===== src/rtl/wb_retire_queue_if.sv =====
// Bundle of signals between the memory stage, the write-back retire queue,
// the register-file write port and the decode forwarding lookups.
interface wb_retire_queue_if #(
    parameter int DATA_WIDTH = 32,
    parameter int ADDR_WIDTH = 5,
    parameter int DEPTH      = 4,
    parameter int NUM_LOOKUP = 2
);
    localparam int CW = $clog2(DEPTH) + 1;

    // Memory-stage input side
    logic                             in_valid;
    logic                             in_ready;
    logic                             in_uses_rw;
    logic [ADDR_WIDTH-1:0]            in_rw_addr;
    logic [DATA_WIDTH-1:0]            in_rw_data;

    // Register-file write side
    logic                             out_valid;
    logic                             out_ready;
    logic [ADDR_WIDTH-1:0]            out_rw_addr;
    logic [DATA_WIDTH-1:0]            out_rw_data;

    // Forwarding lookups
    logic [NUM_LOOKUP*ADDR_WIDTH-1:0] lookup_addr;
    logic [NUM_LOOKUP-1:0]            lookup_hit;
    logic [NUM_LOOKUP*DATA_WIDTH-1:0] lookup_data;

    // Status
    logic [CW-1:0]                    count;
    logic                             empty;

    // Pipeline side: drives requests, observes the queue
    modport master (
        output in_valid, in_uses_rw, in_rw_addr, in_rw_data,
        output out_ready, lookup_addr,
        input  in_ready, out_valid, out_rw_addr, out_rw_data,
        input  lookup_hit, lookup_data, count, empty
    );

    // Queue side
    modport slave (
        input  in_valid, in_uses_rw, in_rw_addr, in_rw_data,
        input  out_ready, lookup_addr,
        output in_ready, out_valid, out_rw_addr, out_rw_data,
        output lookup_hit, lookup_data, count, empty
    );
endinterface


===== src/rtl/wb_retire_queue.sv =====
// Write-back retire queue: buffers completed results between the memory
// stage and the register-file write port, and forwards the newest pending
// value of a register to decode so it never reads stale data.
module wb_retire_queue #(
    parameter int DATA_WIDTH = 32,
    parameter int ADDR_WIDTH = 5,
    parameter int DEPTH      = 4,
    parameter int NUM_LOOKUP = 2
) (
    input  logic               clk,
    input  logic               rst,
    wb_retire_queue_if.slave   wb
);
    localparam int PW = $clog2(DEPTH);
    localparam int CW = PW + 1;

    // Storage is kept in flops: every entry must be visible to the
    // forwarding search in the same cycle, and it resets to zero.
    logic [ADDR_WIDTH-1:0] addr_q [DEPTH];
    logic [DATA_WIDTH-1:0] data_q [DEPTH];

    logic [PW-1:0] head_q, head_d;
    logic [PW-1:0] tail_q, tail_d;
    logic [CW-1:0] count_q, count_d;

    logic accept;
    logic store;
    logic deq;

    // Full is decided purely from the registered count; a dequeue in the
    // same cycle does not open the input (keeps in_ready off long paths).
    assign wb.in_ready    = (count_q < CW'(DEPTH));
    assign wb.empty       = (count_q == '0);
    assign wb.out_valid   = ~wb.empty;
    assign wb.count       = count_q;
    assign wb.out_rw_addr = addr_q[head_q];
    assign wb.out_rw_data = data_q[head_q];

    // Writes to r0 or non-writing results complete the handshake but are
    // dropped, since they can never affect the register file.
    assign accept = wb.in_valid & wb.in_ready;
    assign store  = accept & wb.in_uses_rw & (wb.in_rw_addr != '0);
    assign deq    = wb.out_valid & wb.out_ready;

    // Pointer and occupancy next-state
    always_comb begin
        head_d  = head_q;
        tail_d  = tail_q;
        count_d = count_q;
        if (store) begin
            tail_d = tail_q + PW'(1);
        end
        if (deq) begin
            head_d = head_q + PW'(1);
        end
        count_d = count_q + CW'(store) - CW'(deq);
    end

    // Pointer and occupancy registers
    always_ff @(posedge clk) begin
        if (rst) begin
            head_q  <= '0;
            tail_q  <= '0;
            count_q <= '0;
        end else begin
            head_q  <= head_d;
            tail_q  <= tail_d;
            count_q <= count_d;
        end
    end

    // Entry storage, written at the tail
    generate
        for (genvar gi = 0; gi < DEPTH; gi++) begin : g_entry
            // Per-entry register: cleared on reset, loaded when the tail points here
            always_ff @(posedge clk) begin
                if (rst) begin
                    addr_q[gi] <= '0;
                    data_q[gi] <= '0;
                end else if (store && (tail_q == PW'(gi))) begin
                    addr_q[gi] <= wb.in_rw_addr;
                    data_q[gi] <= wb.in_rw_data;
                end
            end
        end
    endgenerate

    // Forwarding lookups
    logic [NUM_LOOKUP-1:0] hit_w;
    logic [DATA_WIDTH-1:0] fwd_w [NUM_LOOKUP];

    generate
        for (genvar gi = 0; gi < NUM_LOOKUP; gi++) begin : g_lookup
            logic [ADDR_WIDTH-1:0] key;
            assign key = wb.lookup_addr[gi*ADDR_WIDTH +: ADDR_WIDTH];

            // Newest-first search: the incoming store wins, then stored
            // entries from tail-1 back toward head. The loop runs oldest to
            // newest so later (newer) matches overwrite earlier ones.
            always_comb begin
                logic [PW-1:0] idx;
                hit_w[gi] = 1'b0;
                fwd_w[gi] = '0;
                idx       = '0;
                if (key != '0) begin
                    for (int j = DEPTH - 1; j >= 0; j--) begin
                        idx = tail_q - PW'(j + 1);
                        if ((CW'(j) < count_q) && (addr_q[idx] == key)) begin
                            hit_w[gi] = 1'b1;
                            fwd_w[gi] = data_q[idx];
                        end
                    end
                    if (store && (wb.in_rw_addr == key)) begin
                        hit_w[gi] = 1'b1;
                        fwd_w[gi] = wb.in_rw_data;
                    end
                end
            end

            assign wb.lookup_hit[gi]                            = hit_w[gi];
            assign wb.lookup_data[gi*DATA_WIDTH +: DATA_WIDTH]  = fwd_w[gi];
        end
    endgenerate
endmodule


===== src/flat_wrapper.sv =====
// flat-port wrapper written by rule: the top's interface ports become plain ports
module wb_retire_queue_flat 
#(
    parameter int DATA_WIDTH = 32,
    parameter int ADDR_WIDTH = 5,
    parameter int DEPTH      = 4,
    parameter int NUM_LOOKUP = 2
)
  (clk, rst, wb_in_valid, wb_in_uses_rw, wb_in_rw_addr, wb_in_rw_data, wb_out_ready, wb_lookup_addr, wb_in_ready, wb_out_valid, wb_out_rw_addr, wb_out_rw_data, wb_lookup_hit, wb_lookup_data, wb_count, wb_empty);
  wb_retire_queue_if #(.DATA_WIDTH(DATA_WIDTH), .ADDR_WIDTH(ADDR_WIDTH), .DEPTH(DEPTH), .NUM_LOOKUP(NUM_LOOKUP)) wb_i ();
  input  logic clk;
  input  logic rst;
  input wire logic [$bits(wb_i.in_valid)-1:0] wb_in_valid;
  input wire logic [$bits(wb_i.in_uses_rw)-1:0] wb_in_uses_rw;
  input wire logic [$bits(wb_i.in_rw_addr)-1:0] wb_in_rw_addr;
  input wire logic [$bits(wb_i.in_rw_data)-1:0] wb_in_rw_data;
  input wire logic [$bits(wb_i.out_ready)-1:0] wb_out_ready;
  input wire logic [$bits(wb_i.lookup_addr)-1:0] wb_lookup_addr;
  output wire logic [$bits(wb_i.in_ready)-1:0] wb_in_ready;
  output wire logic [$bits(wb_i.out_valid)-1:0] wb_out_valid;
  output wire logic [$bits(wb_i.out_rw_addr)-1:0] wb_out_rw_addr;
  output wire logic [$bits(wb_i.out_rw_data)-1:0] wb_out_rw_data;
  output wire logic [$bits(wb_i.lookup_hit)-1:0] wb_lookup_hit;
  output wire logic [$bits(wb_i.lookup_data)-1:0] wb_lookup_data;
  output wire logic [$bits(wb_i.count)-1:0] wb_count;
  output wire logic [$bits(wb_i.empty)-1:0] wb_empty;
  assign wb_i.in_valid = wb_in_valid;
  assign wb_i.in_uses_rw = wb_in_uses_rw;
  assign wb_i.in_rw_addr = wb_in_rw_addr;
  assign wb_i.in_rw_data = wb_in_rw_data;
  assign wb_i.out_ready = wb_out_ready;
  assign wb_i.lookup_addr = wb_lookup_addr;
  assign wb_in_ready = wb_i.in_ready;
  assign wb_out_valid = wb_i.out_valid;
  assign wb_out_rw_addr = wb_i.out_rw_addr;
  assign wb_out_rw_data = wb_i.out_rw_data;
  assign wb_lookup_hit = wb_i.lookup_hit;
  assign wb_lookup_data = wb_i.lookup_data;
  assign wb_count = wb_i.count;
  assign wb_empty = wb_i.empty;
  wb_retire_queue #(.DATA_WIDTH(DATA_WIDTH), .ADDR_WIDTH(ADDR_WIDTH), .DEPTH(DEPTH), .NUM_LOOKUP(NUM_LOOKUP)) u_core (.clk(clk), .rst(rst), .wb(wb_i));
endmodule

===== config.mk =====
export PLATFORM = ihp-sg13g2
export DESIGN_NAME = wb_retire_queue_flat
export DESIGN_NICKNAME = d
export VERILOG_FILES = /design/src/rtl/wb_retire_queue_if.sv /design/src/rtl/wb_retire_queue.sv /design/src/flat_wrapper.sv
export SDC_FILE = /design/constraint.sdc
export NUM_CORES = 1
export LEC_CHECK = 0
export ABC_CLOCK_PERIOD_IN_PS = 1800
export BUFFER_PORTS_ARGS = -buffer_cell sg13g2_buf_4
export CAP_MARGIN = 20
export CORE_MARGIN = 20
export CORE_UTILIZATION = 51
export DETAILED_ROUTE_END_ITERATION = 16
export GPL_ROUTABILITY_DRIVEN = 0
export GPL_TIMING_DRIVEN = 0
export MAX_ROUTING_LAYER = Metal4
export PLACE_DENSITY = 0.73
export SYNTH_ARGS = -nofsm -noshare
export SYNTH_HDL_FRONTEND = slang
export SYNTH_SLANG_ARGS = --single-unit

===== constraint.sdc =====
create_clock -name clk -period 1.8 [get_ports clk]
set_input_delay 0.36 -clock clk [delete_from_list [all_inputs] [get_ports clk]]
set_output_delay 0.36 -clock clk [all_outputs]
set_load 0.01 [all_outputs]

==> flow_metrics.tcl, run 1 <==
set metrics [dict create \
    ys_top_cells_by_count "a22oi_1, buf_8, inv_1, dfrbpq_1, o21ai_1" \
    power.density_nw_per_um2 281 \
    hold_buffers 0 \
    cp.required_ns 1.44 \
    slew_violations 0 \
    wl_metal4_mm 10.9 \
    worst_r2r_endpoint "u_core.data_q[1][15]" \
    grt.total_usage_pct 19.5 \
    cts_tree "done" \
    swShare_pct 19.4 \
    switchingPower_mw 2.04 \
    final_antenna_net_count 0 \
    multiInputGateArea_sq_um 13600 \
    pwr-share-clk_pct 37.5 \
    dr_total_vias 14700 \
    place_inst 1905 \
    drc 0 \
    rsz0062_at_grt "true" \
    metal4_usage_pct 3.60 \
    crit_slowest_cell "dfrbpq_2" \
    timing.fmax_mhz 370 \
    die_x_um 278 \
    r2r-start "u_core.tail_q[0]" \
    startpoint "u_core.tail_q[0]" \
    dp_hpwl_mm 63.4 \
    nWellTaps 0 \
    fp.coreArea_sq_um 55800 \
    grt_pass1_vias 14300 \
    p_int_mw 8.49 \
    critPathMaxStageDelay_ns 0.24 \
    regArea_sq_um 7790 \
    postPlaceCellArea_sq_um 32700 \
    clkTransAtPathRegs_ns 0.03 \
    fin_crit_sh_pct 150 \
    drive_above_1_share_pct 34.6 \
    crit_buf_inv 8 \
    final_cell_area_sq_um 37500 \
    worstSetupStartpointType "flop" \
    final_cell_count_no_fill 2032 \
    combPwrFrac_pct 15.9 \
    synthFlopType "dfrbpq_1" \
    max_slew_margin_pct 85.1 \
    syn_inst 1513 \
    fillerInstances 2482 \
    clk_latency_ns 0.38 \
    wl_metal2_mm 38.7 \
    reg2regPathDepth 16 \
    grt.overflow.total 0 \
    worst_pin_slew_ns 0.373 \
    status "finished, violations left" \
    crit_type "flop to output port" \
    clock_path_buffers 3 \
    skew_ns 0.00574 \
    dieArea_sq_um 77400 \
    wl_metal3_mm 36.4 \
    cp_top_family "buffers and inverters" \
    cts_buffers 49 \
    cap_violations 0 \
    syn_area_sq_um 29000 \
    synth_cell_types 41 \
    synth_most_common_cell "a22oi_1" \
    vias_per_cell 7.22 \
    hold_viol 0 \
    portBuffers 112 \
    grt_pass1_wl_mm 121 \
    fin_ws_ns -0.900 \
    wl_per_cell_um 42.3 \
    cts_root_buf "buf_8" \
    ioPinCount 161 \
    firstDrtPassIters 8 \
    antenna_found_initial 0 \
    yosys.area.top_type_share_pct 26.9 \
    finalWirelength_mm 85.9 \
    failed_checks "max-fanout violations, negative setup slack" \
    path_common_cell "buf_8" \
    hold_class "input port to flop" \
    ys_ff_latch 159 \
    rows 62 \
    synth_top_cell_by_area "dfrbpq_1" \
    crit_end "wb_lookup_data[2]" \
    start_util_pct 51.9 \
    r2r_setup_slack_ns 0.06 \
    endpoint_kind "output port" \
    p_total_mw 10.5 \
    peakVddDrop_mv 11.2 \
    synthTopCellsByArea "dfrbpq_1, mux4_1, buf_8" \
    antenna_cells 0 \
    top_usage_layer "Metal2" \
    area_growth_pct 29.3 \
    metal3_usage_pct 21.5 \
    grtUsagemetal2_pct 32.8 \
    place_ws_ns -1.69 \
    final_core_util_pct 67.1 \
    die_h_um 278 \
    timing.hold.ws_ns 0.168 \
    cp_cell_sequence "buf_16 -> buf_16 -> mux4_1 -> xnor2_1 -> nand4_1 -> buf_2 -> buf_1 -> or2_1 -> buf_8 -> buf_8 -> buf_8 -> o21ai_1 -> o21ai_1 -> buf_4" \
    fin_crit_ns 2.70 \
    setup-violations-final 66 \
    cp_max_fo 8 \
    arrival_ns 2.34 \
    drt_iter0_drc 1580 \
    p_leak_nw 1600 \
    nNetsFinal 2085 \
    syn_area_per_cell_sq_um 19.1 \
    worst-path-stages 14 \
    htree_levels 5 \
    yosysSeqAreaShare_pct 26.9 \
    power_frac_seq_pct 46.6 \
    final.setup.tns_ns -53.27 \
    clock-sinks 159 \
    drv_fanout 1 \
    ys.warnings.count 1 \
    grt_max_degree 17 \
]
-- cells by family (layout without fill, tap and decap cells) --
family | count (synthesis) | in the layout | share of synthesized area [%]
compound gates | 430 | 430 | 16.1
other cells | 1 | 159 | 0.0251
xor+xnor | 51 | 51 | 2.56
mux | 253 | 253 | 24.2
flops | 159 | 159 | 26.9
simple gates | 119 | 119 | 3.90
buf+inv | 500 | 861 | 26.3
-- power groups by stage --
| stage | Combinational, mW | Sequential [mW] | Clock, mW |
|---|---|---|---|
| floorplan | 1.10 | 4.94 | 0 |
| finish | 1.67 | 4.90 | 3.95 |
| global placement | 1.40 | 4.94 | 0 |
| detailed placement | 1.48 | 4.94 | 0 |
| global route | 1.74 | 4.90 | 4.12 |
| CTS | 1.61 | 4.90 | 3.95 |
-- registers in the layout, summed over array words and instances, names as in the netlist, named ones only --
signal	flops
u_core.addr_q	20
u_core.data_q	128
u_core.head_q	2
u_core.tail_q	2
u_core.wb.count	3
-- tightest hold or removal path: stages --
cell and delay, ns:
buf_16 0.06, a22oi_1 0.06, inv_1 0.03
-- worst min-delay path by stage --
stage | from | end | slack [ns] | depth (start not counted)
floorplan | u_core.head_q[1] | flop | 0.30 | 2
global placement | u_core.head_q[1] | u_core.head_q[1] | 0.32 | 2
detailed placement | u_core.head_q[1] | flop | 0.33 | 2
CTS | wb_in_rw_addr[3] | u_core.addr_q[1][3] | 0.13 | 3
global route | wb_in_rw_addr[2] | u_core.addr_q[1][2] | 0.13 | 3
finish | wb_in_rw_addr[3] | u_core.addr_q[1][3] | 0.17 | 3
-- layer usage --
layer	up-vias	share of wire [%]
Metal3	1255	42
Metal4	0	13
Metal5	-	0
Metal1	6577	-
Metal2	6843	45
-- cell usage in the layout, fill, tap and decap left out, types with 6 or more instances in the layout --
cell	instances
tiehi	159
o21ai_1	133
and2_1	30
a22oi_1	212
a221oi_1	65
xnor2_1	39
buf_1	84
mux2_2	60
mux4_1	116
buf_16	80
a21oi_1	13
mux2_1	77
dfrbpq_1	156
nor2_1	20
xor2_1	12
nand2_1	11
inv_1	161
buf_2	90
buf_4	166
buf_8	277
nor2b_1	7
nand3_1	11
a21oi_2	6
-- repair_timing --
| item | in CTS | in global routing |
|---|---|---|
| endpoints found under the hold margin | 0 | 0 |
| pin swaps | 137 | 43 |
| endpoints found under the setup margin | 253 | 171 |
| resized for setup | 317 | 69 |
| setup buffers | 63 | 21 |
-- cell type report --
class | instances | area share, %
Multi-Input combinational cell | 853 | 36.3
Timing Repair Buffer | 314 | 14.6
Inverter | 162 | 2.37
Clock inverter | 1 | 0.0145
Buffer | 335 | 18.8
Sequential cell | 159 | 20.8
Clock buffer | 49 | 4.02
Tie cell | 159 | 3.08
(Power assumes the default switching activity.)
==> run 2: changes to the inputs <==
- CORE_MARGIN: 20 -> unset
- GPL_TIMING_DRIVEN: 0 -> unset
==> run 2 against run 1 <==
The run still ends with max-fanout violations, negative setup slack unresolved. Non-clock buffer count down 95. Core utilization decreased by 8.4 points. Critical path type unchanged. Die area fell by 3.6%.
==> flow_metrics.tcl, run 2 (synthesis results as in run 1) <==
set metrics [dict create \
    p_total_mw 10.2 \
    cts_buffers 49 \
    drc 0 \
    antenna_found_initial 0 \
    place_ws_ns -0.446 \
    ioPinCount 161 \
    clock-sinks 159 \
    peakVddDrop_mv 10.1 \
    cts_root_buf "buf_8" \
    wl_per_cell_um 37.0 \
    nWellTaps 0 \
    cp_cell_sequence "buf_8 -> mux2_2 -> mux2_1 -> o21ai_1 -> a221oi_1 -> buf_2 -> buf_8 -> nor2b_2 -> buf_8 -> buf_1 -> o21ai_1 -> o21ai_1 -> buf_2 -> buf_8" \
    clock_path_buffers 3 \
    htree_levels 5 \
    status "finished, violations left" \
    top_register "u_core.data_q" \
    fillerInstances 2803 \
    cp_max_fo 8 \
    final_common_cell "a22oi_1" \
    final_cell_area_sq_um 32700 \
    mostFrequentLayoutCells "a22oi_1, buf_1, buf_4, inv_1, tiehi" \
    grt_max_degree 17 \
    dieArea_sq_um 74700 \
    drive_above_1_share_pct 26.3 \
    power.density_nw_per_um2 312 \
    grt.total_usage_pct 16.9 \
    worstSetupStartpointType "flop" \
    rows 62 \
    dp_hpwl_mm 53.1 \
    die_x_um 273 \
    final_antenna_net_count 0 \
    cp_top_family "buffers and inverters" \
    cap_violations 0 \
    postPlaceCellArea_sq_um 29700 \
    hold_viol 0 \
    vias_per_cell 7.16 \
    firstDrtPassIters 5 \
    slew_violations 0 \
    fp.coreArea_sq_um 55700 \
    max_slew_margin_pct 87.1 \
    cts_tree "done" \
    crit_slowest_cell "dfrbpq_2" \
    clk_latency_ns 0.39 \
    final_cell_count_no_fill 1937 \
    crit_buf_inv 7 \
    final.setup.tns_ns -44.84 \
    start_util_pct 52.0 \
    portBuffers 160 \
    critPathMaxStageDelay_ns 0.22 \
    fin_ws_ns -0.749 \
    area_growth_pct 13.0 \
    fin_crit_sh_pct 142 \
    die_h_um 273 \
    timing.fmax_mhz 392 \
    rsz0062_at_grt "true" \
    drv_fanout 1 \
    hold_class "input port to flop" \
    nNetsFinal 1990 \
    hold_buffers 0 \
    fin_crit_ns 2.55 \
    largest_reg_flops 128 \
    setup-violations-final 66 \
    dr_total_vias 13900 \
    place_inst 1831 \
    worst_pin_slew_ns 0.323 \
    final_core_util_pct 58.8 \
    crit_type "flop to output port" \
    endpoint_kind "output port" \
    cp.required_ns 1.44 \
    p_leak_nw 1730 \
    timing.hold.ws_ns 0.171 \
    grt_pass1_wl_mm 105 \
    drt_iter0_drc 1391 \
    arrival_ns 2.19 \
    finalWirelength_mm 71.7 \
    failed_checks "max-fanout violations, negative setup slack" \
    skew_ns 0.00935 \
    grt.overflow.total 0 \
    clkTransAtPathRegs_ns 0.03 \
    antenna_cells 0 \
    path_common_cell "buf_8" \
    grt_pass1_vias 13500 \
]
## run 2: cell types whose count changed in the layout (fill, tap and decap cells not counted), moves of 3 or more
cell	delta
buf_8	-155
buf_4	+17
nand2_1	-3
buf_1	+105
buf_16	-42
nand2_2	+3
buf_2	-19
## run 2: worst paths after layout
path | start | end | slack, ns | depth (start not counted)
worst max register to register | u_core.tail_q[1] | u_core.data_q[2][13] | 0.16 | 10
worst min register to register | u_core.head_q[1] | u_core.head_q[1] | 0.33 | 2
worst min-delay path | wb_in_rw_data[4] | u_core.data_q[2][4] | 0.17 | 3
worst max-delay path | u_core.tail_q[0] | wb_lookup_data[31] | -0.75 | 14
## run 2: final cells by class
| type | instances | area, sq um | area share, % |
|---|---|---|---|
| tie | 159 | 1150 | 3.53 |
| multi-input combinational | 853 | 13600 | 41.6 |
| clock inverter | 1 | 5.44 | 0.0166 |
| clock buffer | 49 | 1500 | 4.60 |
| timing repair buffer | 554 | 7770 | 23.7 |
| inverter | 162 | 889 | 2.72 |
| sequential | 159 | 7800 | 23.8 |
## run 2: tightest hold or removal path: cells and delay by family
kind                   cells  cell delay [ns]
AO/OA/AOI/OAI              1             0.06
buffers and inverters      2             0.10
## run 2: repair_timing
action | 4_1_cts | 5_1_grt
pin swaps | 101 | 71
cloned | 0 | 0
setup endpoints to repair | 91 | 80
endpoints found under the hold margin | 0 | 0
resized for setup | 74 | 50
setup buffers | 41 | 26
## run 2: routing by layer
layer / GRT usage (%) / vias up / routed length [um]
Metal1: - / 6362 / -
Metal2: 29.2 / 6493 / 33200
Metal3: 19.3 / 1013 / 31500
Metal4: 1.56 / 0 / 6930
Metal5: - / - / 0
## run 2: power by group
| part | internal (mW) | switching (mW) |
|---|---|---|
| Clock | 2.64 | 1.29 |
| Combinational | 0.777 | 0.572 |
| Sequential | 4.88 | 0.0612 |
| Total | 8.29 | 1.92 |
